$ cat src/rtl/pipe_pkg.sv
// Shared definitions for the EX->MEM pipeline stage: exception-code
// defaults, payload field widths and a helper that sizes the packed
// payload bundle {pc, alu, wdata, rd, exc, bd}.
package pipe_pkg;

    localparam int DATA_W_DEF = 32;
    localparam int EXC_W_DEF  = 5;
    localparam int RD_W       = 5;
    localparam int BD_W       = 1;

    // Exception code meaning "no exception".
    localparam logic [EXC_W_DEF-1:0] EXC_NONE = '0;

    // Total width of one packed EM payload bundle.
    function automatic int em_payload_w(input int data_w, input int exc_w);
        return 3 * data_w + RD_W + exc_w + BD_W;
    endfunction

endpackage

$ cat src/rtl/em_skid_slot.sv
// One storage slot of the EM stage: a payload register plus valid bit.
// Clear drops only the valid bit; the payload keeps its last value so the
// outputs stay quiet while the slot is empty. Clear wins over load.
module em_skid_slot #(
    parameter int W = 8
) (
    input  logic         clk,
    input  logic         reset,
    input  logic         load,
    input  logic         clear,
    input  logic [W-1:0] d,
    output logic [W-1:0] q,
    output logic         valid
);

    logic [W-1:0] data_reg;
    logic         valid_reg;

    // Payload and valid bit update; reset zeroes both.
    always_ff @(posedge clk or negedge reset) begin
        if (!reset) begin
            data_reg  <= '0;
            valid_reg <= 1'b0;
        end else if (clear) begin
            valid_reg <= 1'b0;
        end else if (load) begin
            data_reg  <= d;
            valid_reg <= 1'b1;
        end
    end

    assign q     = data_reg;
    assign valid = valid_reg;

endmodule

$ cat src/rtl/pipe_stage_em.sv
// EX->MEM pipeline register with valid/ready handshake, flush and an
// exception fence (no new entries while an excepting entry is held).
// Build option PIPE_EM_SKID_EN: when defined, a two-entry head+skid buffer
// with a registered in_ready; otherwise a single entry with combinational
// in_ready. Both modes are cycle-identical while out_ready stays high.
module pipe_stage_em import pipe_pkg::*; #(
    parameter int DATA_W = DATA_W_DEF,
    parameter int EXC_W  = EXC_W_DEF
) (
    input  logic              clk,
    input  logic              reset,
    input  logic              in_valid,
    output logic              in_ready,
    input  logic [DATA_W-1:0] in_pc,
    input  logic [DATA_W-1:0] in_alu,
    input  logic [DATA_W-1:0] in_wdata,
    input  logic [RD_W-1:0]   in_rd,
    input  logic [EXC_W-1:0]  in_exc,
    input  logic              in_bd,
    input  logic              flush,
    output logic              out_valid,
    input  logic              out_ready,
    output logic [DATA_W-1:0] out_pc,
    output logic [DATA_W-1:0] out_alu,
    output logic [DATA_W-1:0] out_wdata,
    output logic [RD_W-1:0]   out_rd,
    output logic [EXC_W-1:0]  out_exc,
    output logic              out_bd,
    output logic              exc_pending
);

    localparam int PW = em_payload_w(DATA_W, EXC_W);
`ifdef PIPE_EM_SKID_EN
    localparam int NUM_SLOTS = 2;
`else
    localparam int NUM_SLOTS = 1;
`endif

    logic [PW-1:0]        in_payload;
    logic [PW-1:0]        slot_d [NUM_SLOTS];
    logic [PW-1:0]        slot_q [NUM_SLOTS];
    logic [NUM_SLOTS-1:0] slot_load;
    logic [NUM_SLOTS-1:0] slot_clear;
    logic [NUM_SLOTS-1:0] slot_valid;
    logic [NUM_SLOTS-1:0] slot_exc;

    logic head_valid;
    logic fence;
    logic accept;
    logic release_head;

    assign in_payload = {in_pc, in_alu, in_wdata, in_rd, in_exc, in_bd};

    // Slot 0 is the head (drives out_*); slot 1, when present, is the skid.
    genvar gi;
    generate
        for (gi = 0; gi < NUM_SLOTS; gi++) begin : g_slot
            em_skid_slot #(.W(PW)) u_slot (
                .clk   (clk),
                .reset (reset),
                .load  (slot_load[gi]),
                .clear (slot_clear[gi]),
                .d     (slot_d[gi]),
                .q     (slot_q[gi]),
                .valid (slot_valid[gi])
            );
            assign slot_exc[gi] = slot_valid[gi] &&
                                  (slot_q[gi][EXC_W:1] != EXC_W'(EXC_NONE));
        end
    endgenerate

    assign head_valid   = slot_valid[0];
    assign fence        = |slot_exc;
    assign accept       = in_valid && in_ready && !flush;
    assign release_head = head_valid && out_ready && !flush;

`ifdef PIPE_EM_SKID_EN
    logic skid_valid;
    logic in_ready_reg;
    logic in_ready_next;
    logic head_exc_next;
    logic skid_exc_next;
    logic skid_valid_next;

    assign skid_valid = slot_valid[1];

    // Head refills from the skid first; the skid only catches an accept
    // that arrives while the head is stalled.
    always_comb begin
        slot_d[0]     = skid_valid ? slot_q[1] : in_payload;
        slot_d[1]     = in_payload;
        slot_load[0]  = (release_head && skid_valid) ||
                        (accept && (!head_valid || release_head));
        slot_clear[0] = flush || (release_head && !skid_valid && !accept);
        slot_load[1]  = accept && head_valid && !release_head;
        slot_clear[1] = flush || (release_head && skid_valid);
    end

    // Look-ahead of the slot state so in_ready can be a plain register.
    always_comb begin
        head_exc_next   = slot_exc[0];
        skid_exc_next   = slot_exc[1];
        skid_valid_next = skid_valid;
        if (slot_clear[0]) begin
            head_exc_next = 1'b0;
        end else if (slot_load[0]) begin
            head_exc_next = (slot_d[0][EXC_W:1] != EXC_W'(EXC_NONE));
        end
        if (slot_clear[1]) begin
            skid_exc_next   = 1'b0;
            skid_valid_next = 1'b0;
        end else if (slot_load[1]) begin
            skid_exc_next   = (in_exc != EXC_W'(EXC_NONE));
            skid_valid_next = 1'b1;
        end
        in_ready_next = !skid_valid_next && !head_exc_next && !skid_exc_next;
    end

    // Registered ready: skid free and nothing fenced.
    always_ff @(posedge clk or negedge reset) begin
        if (!reset) begin
            in_ready_reg <= 1'b1;
        end else begin
            in_ready_reg <= in_ready_next;
        end
    end

    assign in_ready = in_ready_reg;
`else
    // Single entry: load on accept, drop on a release with nothing behind it.
    always_comb begin
        slot_d[0]     = in_payload;
        slot_load[0]  = accept;
        slot_clear[0] = flush || (release_head && !accept);
    end

    assign in_ready = (!head_valid || out_ready) && !fence;
`endif

    assign out_valid   = head_valid;
    assign exc_pending = slot_exc[0];
    assign {out_pc, out_alu, out_wdata, out_rd, out_exc, out_bd} = slot_q[0];

endmodule
$ cat config.mk
export PLATFORM = asap7
export DESIGN_NAME = pipe_stage_em
export DESIGN_NICKNAME = d
export VERILOG_FILES = /design/src/rtl/pipe_pkg.sv /design/src/rtl/em_skid_slot.sv /design/src/rtl/pipe_stage_em.sv
export SDC_FILE = /design/constraint.sdc
export NUM_CORES = 1
export LEC_CHECK = 0
export BUFFER_PORTS_ARGS = -buffer_cell BUFx4_ASAP7_75t_R
export CELL_PAD_IN_SITES_DETAIL_PLACEMENT = 1
export CELL_PAD_IN_SITES_GLOBAL_PLACEMENT = 1
export CORE_ASPECT_RATIO = 1.2
export CORE_UTILIZATION = 35
export CORNER = WC
export DETAILED_ROUTE_END_ITERATION = 7
export GPL_TIMING_DRIVEN = 0
export PLACE_DENSITY_LB_ADDON = 0.3
export SYNTH_ARGS = -nofsm -noshare
export SYNTH_HDL_FRONTEND = slang
export SYNTH_SLANG_ARGS = --single-unit
$ cat constraint.sdc
# times in ps, capacitances in fF
create_clock -name clk -period 340 [get_ports clk]
set_clock_uncertainty 15 [all_clocks]
set_input_delay 17 -clock clk [delete_from_list [all_inputs] [get_ports clk]]
set_output_delay 17 -clock clk [all_outputs]
set_load 1 [all_outputs]
$ cat asap7_excerpts/config.mk
# Some lines of asap7/config.mk
# A value set with ?= is a default, which the design's own settings replace.
export DONT_USE_CELLS          = *x1p*_ASAP7* *xp*_ASAP7*
export DONT_USE_CELLS          += SDF* ICG*
export PLACE_DENSITY ?= 0.60
export MIN_ROUTING_LAYER       ?= M2
export MIN_CLK_ROUTING_LAYER   ?= M4
export MAX_ROUTING_LAYER       ?= M7
$ cat asap7_excerpts/tech.lef
# Some lines of asap7/lef/asap7_tech_1x_201209.lef
LAYER M2
  TYPE ROUTING ;
  DIRECTION HORIZONTAL ;
  WIDTH 0.018 ;
  PITCH 0.045 0.036 ;
END M2
LAYER M3
  TYPE ROUTING ;
  DIRECTION VERTICAL ;
  PITCH 0.036 ;
  WIDTH 0.018 ;
END M3
LAYER M4
  TYPE ROUTING ;
  DIRECTION HORIZONTAL ;
  PITCH 0.048 ;
  WIDTH 0.024 ;
END M4
LAYER M5
  TYPE ROUTING ;
  DIRECTION VERTICAL ;
  PITCH 0.048 ;
  WIDTH 0.024 ;
END M5
LAYER M6
  TYPE ROUTING ;
  DIRECTION HORIZONTAL ;
  PITCH 0.064 ;
  WIDTH 0.032 ;
END M6
LAYER M7
  TYPE ROUTING ;
  DIRECTION VERTICAL ;
  PITCH 0.064 ;
  WIDTH 0.032 ;
  TYPE ROUTING ;
  DIRECTION VERTICAL ;
END M7
# Some lines of asap7/lef/asap7sc7p5t_28_R_1x_220121a.lef
SITE asap7sc7p5t
  CLASS CORE ;
  SIZE 0.054 BY 0.270 ;
END asap7sc7p5t
$ cat asap7_excerpts/setRC.tcl
# Some lines of asap7/setRC.tcl
# kohm/um and fF/um, for estimates until the routed wires are extracted.
set_layer_rc -layer M2 -resistance 4.62311E-02 -capacitance 1.84542E-01
set_layer_rc -layer M3 -resistance 3.63251E-02 -capacitance 1.53955E-01
set_layer_rc -layer M4 -resistance 2.03083E-02 -capacitance 1.89434E-01
set_layer_rc -layer M5 -resistance 1.93005E-02 -capacitance 1.71593E-01
set_layer_rc -layer M6 -resistance 1.18619E-02 -capacitance 1.76146E-01
set_layer_rc -layer M7 -resistance 1.25311E-02 -capacitance 1.47030E-01
set_wire_rc -signal -resistance 3.23151E-02 -capacitance 1.73323E-01
set_wire_rc -clock -resistance 5.13971E-02 -capacitance 1.44549E-01
$ cat asap7_excerpts/cells.lib
/* Parts of the Liberty data used for synthesis and timing (excerpt, values as in the source). It
   holds, for a selection of cell families, the type with the most total area after synthesis. It
   also covers part of the worst setup path after synthesis. Some of that path's arcs have their
   delay table, in full. All files have the units and conditions of the first. Everything else is
   left out. */
/* asap7/lib/NLDM/asap7sc7p5t_AO_RVT_SS_nldm_211120.lib.gz */
library (asap7sc7p5t_AO_RVT_SS_nldm_211120) {
  delay_model : table_lookup;
  capacitive_load_unit (1,ff);
  leakage_power_unit : "1pW";
  time_unit : "1ps";
  voltage_unit : "1V";
  nom_temperature : 100;
  nom_voltage : 0.63;
  operating_conditions (PVT_0P63V_100C) {
    process : 1;
    temperature : 100;
    voltage : 0.63;
  }
  cell (AO21x1_ASAP7_75t_R) {
    area : 0.08748;
    leakage_power () {
      value : 1595.57;
    }
    pin (Y) {
      direction : output;
      function : "(A1 * A2) + (B)";
    }
    pin (A1) {
      direction : input;
      capacitance : 0.514506;
    }
    pin (A2) {
      direction : input;
      capacitance : 0.528252;
    }
    pin (B) {
      direction : input;
      capacitance : 0.529141;
    }
  }
}
/* asap7/lib/NLDM/asap7sc7p5t_INVBUF_RVT_SS_nldm_220122.lib.gz */
library (asap7sc7p5t_INVBUF_RVT_SS_nldm_211120) {
  lu_table_template (delay_template_7x7_x1) {
    variable_1 : input_net_transition;
    variable_2 : total_output_net_capacitance;
  }
  cell (BUFx2_ASAP7_75t_R) {
    area : 0.0729;
    leakage_power () {
      value : 1885.9;
    }
    pin (Y) {
      direction : output;
      function : "A";
    }
    pin (A) {
      direction : input;
      capacitance : 0.5065;
    }
  }
  cell (BUFx4f_ASAP7_75t_R) {
    area : 0.11664;
    pin (Y) {
      direction : output;
      function : "A";
      timing () {
        related_pin : "A";
        timing_sense : positive_unate;
        timing_type : combinational;
        cell_rise (delay_template_7x7_x1) {
          index_1 ("5, 10, 20, 40, 80, 160, 320");
          index_2 ("2.88, 5.76, 11.52, 23.04, 46.08, 92.16, 184.32");
          values ( \
            "23.232, 28.4829, 38.1523, 56.8489, 93.9605, 167.982, 315.977", \
            "24.9774, 30.2299, 39.8975, 58.6257, 95.7434, 169.793, 317.769", \
            "28.7591, 34.0013, 43.5841, 62.3185, 99.4635, 173.523, 321.518", \
            "35.4443, 40.6857, 50.2583, 69.0199, 106.166, 180.227, 328.227", \
            "44.9828, 50.3963, 60.1132, 78.9645, 116.058, 190.084, 338.048", \
            "58.4166, 64.1339, 74.0234, 92.7523, 129.96, 203.861, 351.877", \
            "76.5729, 82.9155, 93.1392, 111.833, 148.79, 222.927, 371.324" \
          );
        }
      }
    }
    pin (A) {
      direction : input;
      capacitance : 0.948612;
    }
  }
  cell (INVx1_ASAP7_75t_R) {
    area : 0.04374;
    leakage_power () {
      value : 707.158;
    }
    pin (Y) {
      direction : output;
      function : "!A";
    }
    pin (A) {
      direction : input;
      capacitance : 0.578766;
    }
  }
}
/* asap7/lib/NLDM/asap7sc7p5t_OA_RVT_SS_nldm_211120.lib.gz */
library (asap7sc7p5t_OA_RVT_SS_nldm_211120) {
  lu_table_template (delay_template_7x7_x1) {
    variable_1 : input_net_transition;
    variable_2 : total_output_net_capacitance;
  }
  cell (OA211x2_ASAP7_75t_R) {
    area : 0.11664;
    leakage_power () {
      value : 2244.72;
    }
    pin (Y) {
      direction : output;
      function : "(A1 * B * C) + (A2 * B * C)";
    }
    pin (A1) {
      direction : input;
      capacitance : 0.452518;
    }
    pin (A2) {
      direction : input;
      capacitance : 0.481403;
    }
    pin (B) {
      direction : input;
      capacitance : 0.364942;
    }
    pin (C) {
      direction : input;
      capacitance : 0.375156;
    }
  }
  cell (OAI21x1_ASAP7_75t_R) {
    area : 0.11664;
    pin (Y) {
      direction : output;
      function : "(!A1 * !A2) + (!B)";
      timing () {
        related_pin : "A2";
        timing_sense : negative_unate;
        timing_type : combinational;
        cell_rise (delay_template_7x7_x1) {
          index_1 ("5, 10, 20, 40, 80, 160, 320");
          index_2 ("0.72, 1.44, 2.88, 5.76, 11.52, 23.04, 46.08");
          values ( \
            "15.0176, 19.6374, 28.8024, 47.0691, 83.5024, 156.346, 302.021", \
            "16.3733, 20.9956, 30.1969, 48.4706, 84.9119, 157.78, 303.42", \
            "18.913, 23.5581, 32.7193, 51.0865, 87.5827, 160.341, 305.983", \
            "23.016, 28.2691, 37.8724, 56.1437, 92.663, 165.4, 311.097", \
            "28.5238, 35.1494, 46.5346, 66.335, 102.907, 175.657, 321.127", \
            "35.9965, 44.2445, 58.6975, 82.664, 122.738, 195.824, 341.827", \
            "45.8572, 56.72, 75.1071, 105.351, 154.094, 237.068, 381.341" \
          );
        }
      }
    }
    pin (A1) {
      direction : input;
      capacitance : 1.02824;
    }
    pin (A2) {
      direction : input;
      capacitance : 0.874367;
    }
    pin (B) {
      direction : input;
      capacitance : 1.16756;
    }
  }
}
/* asap7/lib/NLDM/asap7sc7p5t_SEQ_RVT_SS_nldm_220123.lib */
library (asap7sc7p5t_SEQ_RVT_SS_nldm_220123) {
  cell (DFFASRHQNx1_ASAP7_75t_R) {
    area : 0.37908;
    leakage_power () {
      value : 4004.39;
    }
    pin (QN) {
      direction : output;
      function : "IQN";
    }
    pin (CLK) {
      direction : input;
      capacitance : 0.433982;
    }
    pin (D) {
      direction : input;
      capacitance : 0.527811;
    }
    pin (RESETN) {
      direction : input;
      capacitance : 0.704025;
    }
    pin (SETN) {
      direction : input;
      capacitance : 1.02641;
    }
    ff (IQN,IQNN) {
      clear : "!SETN";
      clocked_on : "CLK";
      next_state : "!D";
      preset : "!RESETN";
    }
  }
}
/* asap7/lib/NLDM/asap7sc7p5t_SIMPLE_RVT_SS_nldm_211120.lib.gz */
library (asap7sc7p5t_SIMPLE_RVT_SS_nldm_211120) {
  lu_table_template (delay_template_7x7_x1) {
    variable_1 : input_net_transition;
    variable_2 : total_output_net_capacitance;
  }
  cell (AND5x2_ASAP7_75t_R) {
    area : 0.2916;
    pin (Y) {
      direction : output;
      function : "(A * B * C * D * E)";
      timing () {
        related_pin : "E";
        timing_sense : positive_unate;
        timing_type : combinational;
        cell_fall (delay_template_7x7_x1) {
          index_1 ("5, 10, 20, 40, 80, 160, 320");
          index_2 ("5.76, 11.52, 23.04, 46.08, 92.16, 184.32, 368.64");
          values ( \
            "54.0356, 69.3379, 98.1731, 154.711, 266.892, 490.425, 936.873", \
            "55.6332, 70.9445, 99.7902, 156.331, 268.52, 492.049, 938.508", \
            "59.0168, 74.3137, 103.165, 159.7, 271.884, 495.418, 941.876", \
            "66.7315, 81.8753, 110.865, 167.374, 279.483, 503.11, 949.495", \
            "80.6855, 95.8884, 124.742, 181.253, 293.434, 516.968, 963.431", \
            "103.632, 119.037, 147.864, 204.346, 316.524, 540.157, 986.544", \
            "134.644, 150.618, 179.659, 236.263, 348.406, 572.089, 1018.47" \
          );
        }
      }
    }
    pin (A) {
      direction : input;
      capacitance : 0.930814;
    }
    pin (B) {
      direction : input;
      capacitance : 0.885103;
    }
    pin (C) {
      direction : input;
      capacitance : 0.912315;
    }
    pin (D) {
      direction : input;
      capacitance : 0.881985;
    }
    pin (E) {
      direction : input;
      capacitance : 0.86807;
    }
  }
}
-- Word level (Yosys, flattened, before mapping)
Cells that the tools add are included.
- latch bits: 0
- memories: 0
- bits in read-only memories: 0
- output and inout bits: 110
- memory bits (writable): 0
- register bits: 108
- multipliers: 0
- add/subtract/negate cells: 0
- multiplexer cells: 2
- equal/unequal tests: 0
- shift operators: 0
- divide/modulo/power cells: 0
- bitwise gates (word level): 1
- magnitude comparators: 0
- reduce and logical (&&, ||, !) cells: 16
- operators with widths (kind ; count):
    1-bit logical AND ; 7
    5-bit nonzero test ; 1
    1-bit logical NOT ; 4
    1-bit logical OR ; 2
    1-bit 2-to-1 mux ; 2
    2-bit AND reduction ; 1
    2-bit nonzero test ; 1
    1-bit inverter ; 1

-- Depth between registers and ports, before layout
- depth in word-level cells: 11
- mapped depth: 6
- depth with buffers taken out: 4

-- Hierarchy
From an unflattened synthesis, not the netlist that was laid out.
- cells, all modules: 477
- area total of the unflattened synthesis: 69.809 um^2
- by module, submodules not included (module ; seq. area each (um^2) ; area an instance (um^2) ; cells each ; times used):
    em_skid_slot ; 40.941 ; 69.051 ; 468 ; 1
    pipe_stage_em ; 0.000 ; 0.758 ; 9 ; 1

-- Worst setup path after synthesis
OpenSTA, ideal clock, no wires.
- path type: reg2reg
- start point: reg g_slot[0].u_slot.data_reg[5]
- end point: reg g_slot[0].u_slot.data_reg[59]
- cell stages (with the launch flop): 7
- period minus slack after synthesis: 390.2 ps
- buffers on the path: 2
- arrival time: 341.3 ps
- setup slack: -50.2 ps
- path through: DFFASRHQNx1 AND5x2 AND2x4 OAI21x1 BUFx4f BUFx6f AO21x2
- word-level cells in the longest chain between the ends: 11
- ends and longest elaborated chain (what ; RTL line ; source):
    from (decl) ; em_skid_slot.sv:16 ; logic [W-1:0] data_reg;
    from (signal assigned) ; em_skid_slot.sv:22 ; data_reg <= '0;
    from (signal assigned) ; em_skid_slot.sv:27 ; data_reg <= d;
    5-bit nonzero test (*) ; pipe_stage_em.sv:68 ; (slot_q[gi][EXC_W:1] != EXC_W'(EXC_NONE));
    1-bit logical AND (*) ; pipe_stage_em.sv:67 ; assign slot_exc[gi] = slot_valid[gi] &&
    1-bit logical NOT (*) ; pipe_stage_em.sv:137 ; assign in_ready = (!head_valid || out_ready) && !fence;
    1-bit logical AND (*) ; pipe_stage_em.sv:137 ;
    1-bit logical AND (*) (2 in a row) ; pipe_stage_em.sv:74 ; assign accept = in_valid && in_ready && !flush;
    1-bit logical NOT ; pipe_stage_em.sv:134 ; slot_clear[0] = flush || (release_head && !accept);
    1-bit logical AND ; pipe_stage_em.sv:134 ;
    1-bit logical OR ; pipe_stage_em.sv:134 ;
    1-bit inverter (no source line) ; - ;
    2-bit AND reduction (no source line) (*) ; - ;
Mark *: on every way between the ends. The rest lies on a longest branch, timed or not.
A chain may end at the register's enable or synchronous reset.

-- Final worst setup path
- start point: reg g_slot[0].u_slot.data_reg[3]
- end point: reg g_slot[0].u_slot.data_reg[62]
Same word-level chain as after synthesis.

-- Cells and area after synthesis, for the excerpt's cell types
- instances and area (cell type ; count ; total area (um^2)):
    DFFASRHQNx1 ; 108 ; 40.941
    OA211x2 ; 107 ; 12.480
    AO21x1 ; 78 ; 6.823
    INVx1 ; 111 ; 4.855
    BUFx2 ; 41 ; 2.989
    AND5x2 ; 1 ; 0.292
    BUFx4f ; 2 ; 0.233
    OAI21x1 ; 1 ; 0.117
    types not in the excerpt (7) ; 38 ; 3.980
    total ; 487 ; 72.710

-- Slew, load and delay along the worst setup path after synthesis
OpenSTA, ideal clock, no wires.
- path type: reg2reg
- clock arrival at the launching flip-flop: 0.0 ps
- arcs (cell type ; pins ; edges ; input slew (ps) ; output load (fF) ; cell delay (ps) ; output arrival (ps)):
    DFFASRHQNx1 ; CLK->QN ; rise->fall ; 0.0 ; 1.41 ; 87.4 ; 87.4
    AND5x2 ; E->Y ; fall->fall ; 44.4 ; 1.93 ; 58.2 ; 145.6
    AND2x4 ; B->Y ; fall->fall ; 19.5 ; 5.36 ; 36.2 ; 181.8
    OAI21x1 ; A2->Y ; fall->rise ; 21.0 ; 4.49 ; 43.3 ; 225.1
    BUFx4f ; A->Y ; rise->rise ; 79.5 ; 7.05 ; 52.5 ; 277.6
    BUFx6f ; A->Y ; rise->rise ; 32.7 ; 5.30 ; 33.4 ; 311.0
    AO21x2 ; A2->Y ; rise->rise ; 19.3 ; 0.53 ; 30.3 ; 341.3
- arrival time: 341.3 ps
- data required time: 291.1 ps
- setup slack: -50.2 ps

==> metrics.yaml <==
yosysMostFrequentCell: "INVx1"
hold_viol: 0
relSlewSlack: 0.445
post-route-period-util: 1.18
syn_avg_cell_area_um2: 0.149
multi_input_area_um2: 23.3
seqCellArea_um2: 40.9
crit_chain: "AND5x2 -> AND2x4 -> BUFx6f -> BUFx4f -> OA211x2 -> AO21x2"
cts_buffers: 9
max_freq_ghz: 2.50
violations: "setup timing"
synth-xor-area-share: 0
synth-compound-area-share: 0.311
syn_area_um2: 72.7
drt_iter0_markers: 181
antenna_cells: 0
gp_congestion: 0.572
synth.yosys.seq_area_share: 0.563
path_delay_family: "simple AND/OR/NAND/NOR gates"
grt_pass1_vias: 6749
cap_violations: 0
synthAdderAreaFrac: 0
nets: 1076
ys_seq_elements: 108
crit_arrival_ps: 456
place_hpwl_um: 1610
cp_data_required_time_ps: 396
yosysWarningCount: 1
cts_num_sinks: 108
grt_pass1_wl_um: 3570
setup_slack_ps: -60.5
hold_path_class: "primary input to flip-flop"
die_y_um: 17.8
route.detailed.drc: 0
grt_max_degree: 48
synth_top_area_cell: "DFFASRHQNx1"
clockBufferDepth: 2
io_buffer_count: 221
setup_viol: 109
num_vias: 6774
ant_nets: 0
core_um2: 205
p_leak_nw: 1370
worst_pin_slew_ps: 177
area_growth_pct: 62.4
yosys.area.top_type_share: 0.563
dieArea_um2: 270
gr-usage-all-layers: 0.103
ys_top_cells_by_area: "DFFASRHQNx1 56%, OA211x2 17%, AO21x1 9.4%"
status: "finished with violations"
drive_above_1_share: 0.585
slowest_delay_ps: 101
cts_root_buffer: "BUFx4"
peakVddDrop_uv: 2370
vias_per_cell: 6.24
synthSimpleGateAreaFrac: 0.00842
cp_max_fo: 10
rsz0062_at_grt: "yes"
place_ws_ps: -103
gr-total-overflow: 0
rows: 58
clkTransAtPathRegs_ps: 48
startpoint_type: "flip-flop"
largest_register_ffs: 107
drv_slew: 0
setup_tns_ps: -5696
h-tree-depth: 3
start_util: 0.354
synth_ff_type: "DFFASRHQNx1"
synth_cell_types: 15
fin_crit_ps: 401
fillers: 1503
synth_common_cells: "111 x INVx1, 108 x DFFASRHQNx1, 107 x OA211x2"
p_per_area_nw_per_um2: 7030
die_w_um: 15.2
cts_tree: "built"
wl_um: 2340
io_pins: 222
critPathKind: "flip-flop to flip-flop"
path_buf_inv: 2
ys_async_sr_fraction: 1.00
synth_comb_area_leader: "compound AO/OA/AOI/OAI gates"
end_kind: "flip-flop"
cp_slowest_cell: "DFFASRHQNx1"
clk_latency_ps: 97
synthCells: 487
wire_per_inst_um: 2.15
dr.pass1.iters: 4
path summary, 6_finish.rpt:
path	endpoint	cells after the start	slack, ps	startpoint
max	g_slot[0].u_slot.q[62]	6	-61	g_slot[0].u_slot.q[3]
min	g_slot[0].u_slot.q[31]	4	10	in_wdata[20]
max reg2reg	g_slot[0].u_slot.q[62]	6	-61	g_slot[0].u_slot.q[3]
min reg2reg	g_slot[0].u_slot.q[42]	2	85	g_slot[0].u_slot.q[42]
max in group asynchronous	g_slot[0].u_slot.q[39]	6	133	reset
min in group asynchronous	g_slot[0].u_slot.q[71]	5	18	reset
cell usage in the layout, fill, tap and decap left out, types with 2 or more instances in the layout:
| master | count |
|---|---|
| BUFx4f | 3 |
| INVx1 | 106 |
| OA211x2 | 107 |
| AND2x2 | 2 |
| DFFASRHQNx1 | 108 |
| INVx4 | 4 |
| INVx3 | 2 |
| BUFx6f | 21 |
| BUFx12f | 5 |
| BUFx2 | 150 |
| INVx2 | 2 |
| BUFx4 | 224 |
| AO21x1 | 78 |
| TIEHIx1 | 108 |
| BUFx3 | 8 |
| INVx5 | 2 |
| AO21x2 | 30 |
final cells by class:
cell class / instances / share of cell area
sequential: 108 / 0.347
timing repair buffer: 359 / 0.288
multi-input combinational: 222 / 0.197
buffer: 45 / 0.0431
inverter: 111 / 0.0425
tie: 108 / 0.0400
tap: 116 / 0.0286
clock buffer: 11 / 0.00988
clock inverter: 5 / 0.00370
per-layer routing:
| layer | GRT usage | vias up | routed length [um] |
|---|---|---|---|
| M2 | 0.213 | 3676 | 805 |
| M4 | 0.0337 | 148 | 215 |
| M7 | 0 | - | 0 |
| M6 | 0 | 0 | 0 |
| M1 | - | 2482 | - |
| M5 | 0.0338 | 0 | 107 |
| M3 | 0.224 | 468 | 1210 |
cells by family (layout without fill, tap and decap cells):
kind of cell           count (synthesis)  in the layout
other                                  1            108
AOI/OAI and AO/OA                    217            217
DFF                                  108            108
buffers and inverters                157            531
and+or+nand+nor                        4              5
stage by stage:
step	hold WS (ps)	cell area [um2]	utilization	total power, mW	cells
after global placement	85.3	103	0.503	0.636	931
after detailed placement	16.0	104	0.507	0.643	933
final	10.3	118	0.575	0.830	1085
after floorplan	-26.2	77.4	-	0.484	594
after global routing	1.90	118	0.575	0.857	1085
after CTS	0.0338	116	0.565	0.820	1076
where the power goes:
group          total [mW]  switching [mW]  internal [mW]  leakage, nW
sequential          0.331          0.0175          0.314          249
combinational       0.346           0.140          0.205         1090
clock               0.153          0.0987         0.0539         26.2
total               0.830           0.256          0.573         1370
tightest hold or removal path, cell delays in order:
cell     delay, ps
BUFx2           19
BUFx4           30
OA211x2         32
AO21x1          21
what timing repair did:
action                                  in CTS  in global routing
pin swaps                                    8                 14
endpoints found under the setup margin     110                114
setup buffers                               12                  7
gates resized for setup                     49                 33
hold buffers                               114                  1
endpoints found under the hold margin      216                  1
gates cloned                                 2                  1
(Power assumes the default switching activity.)
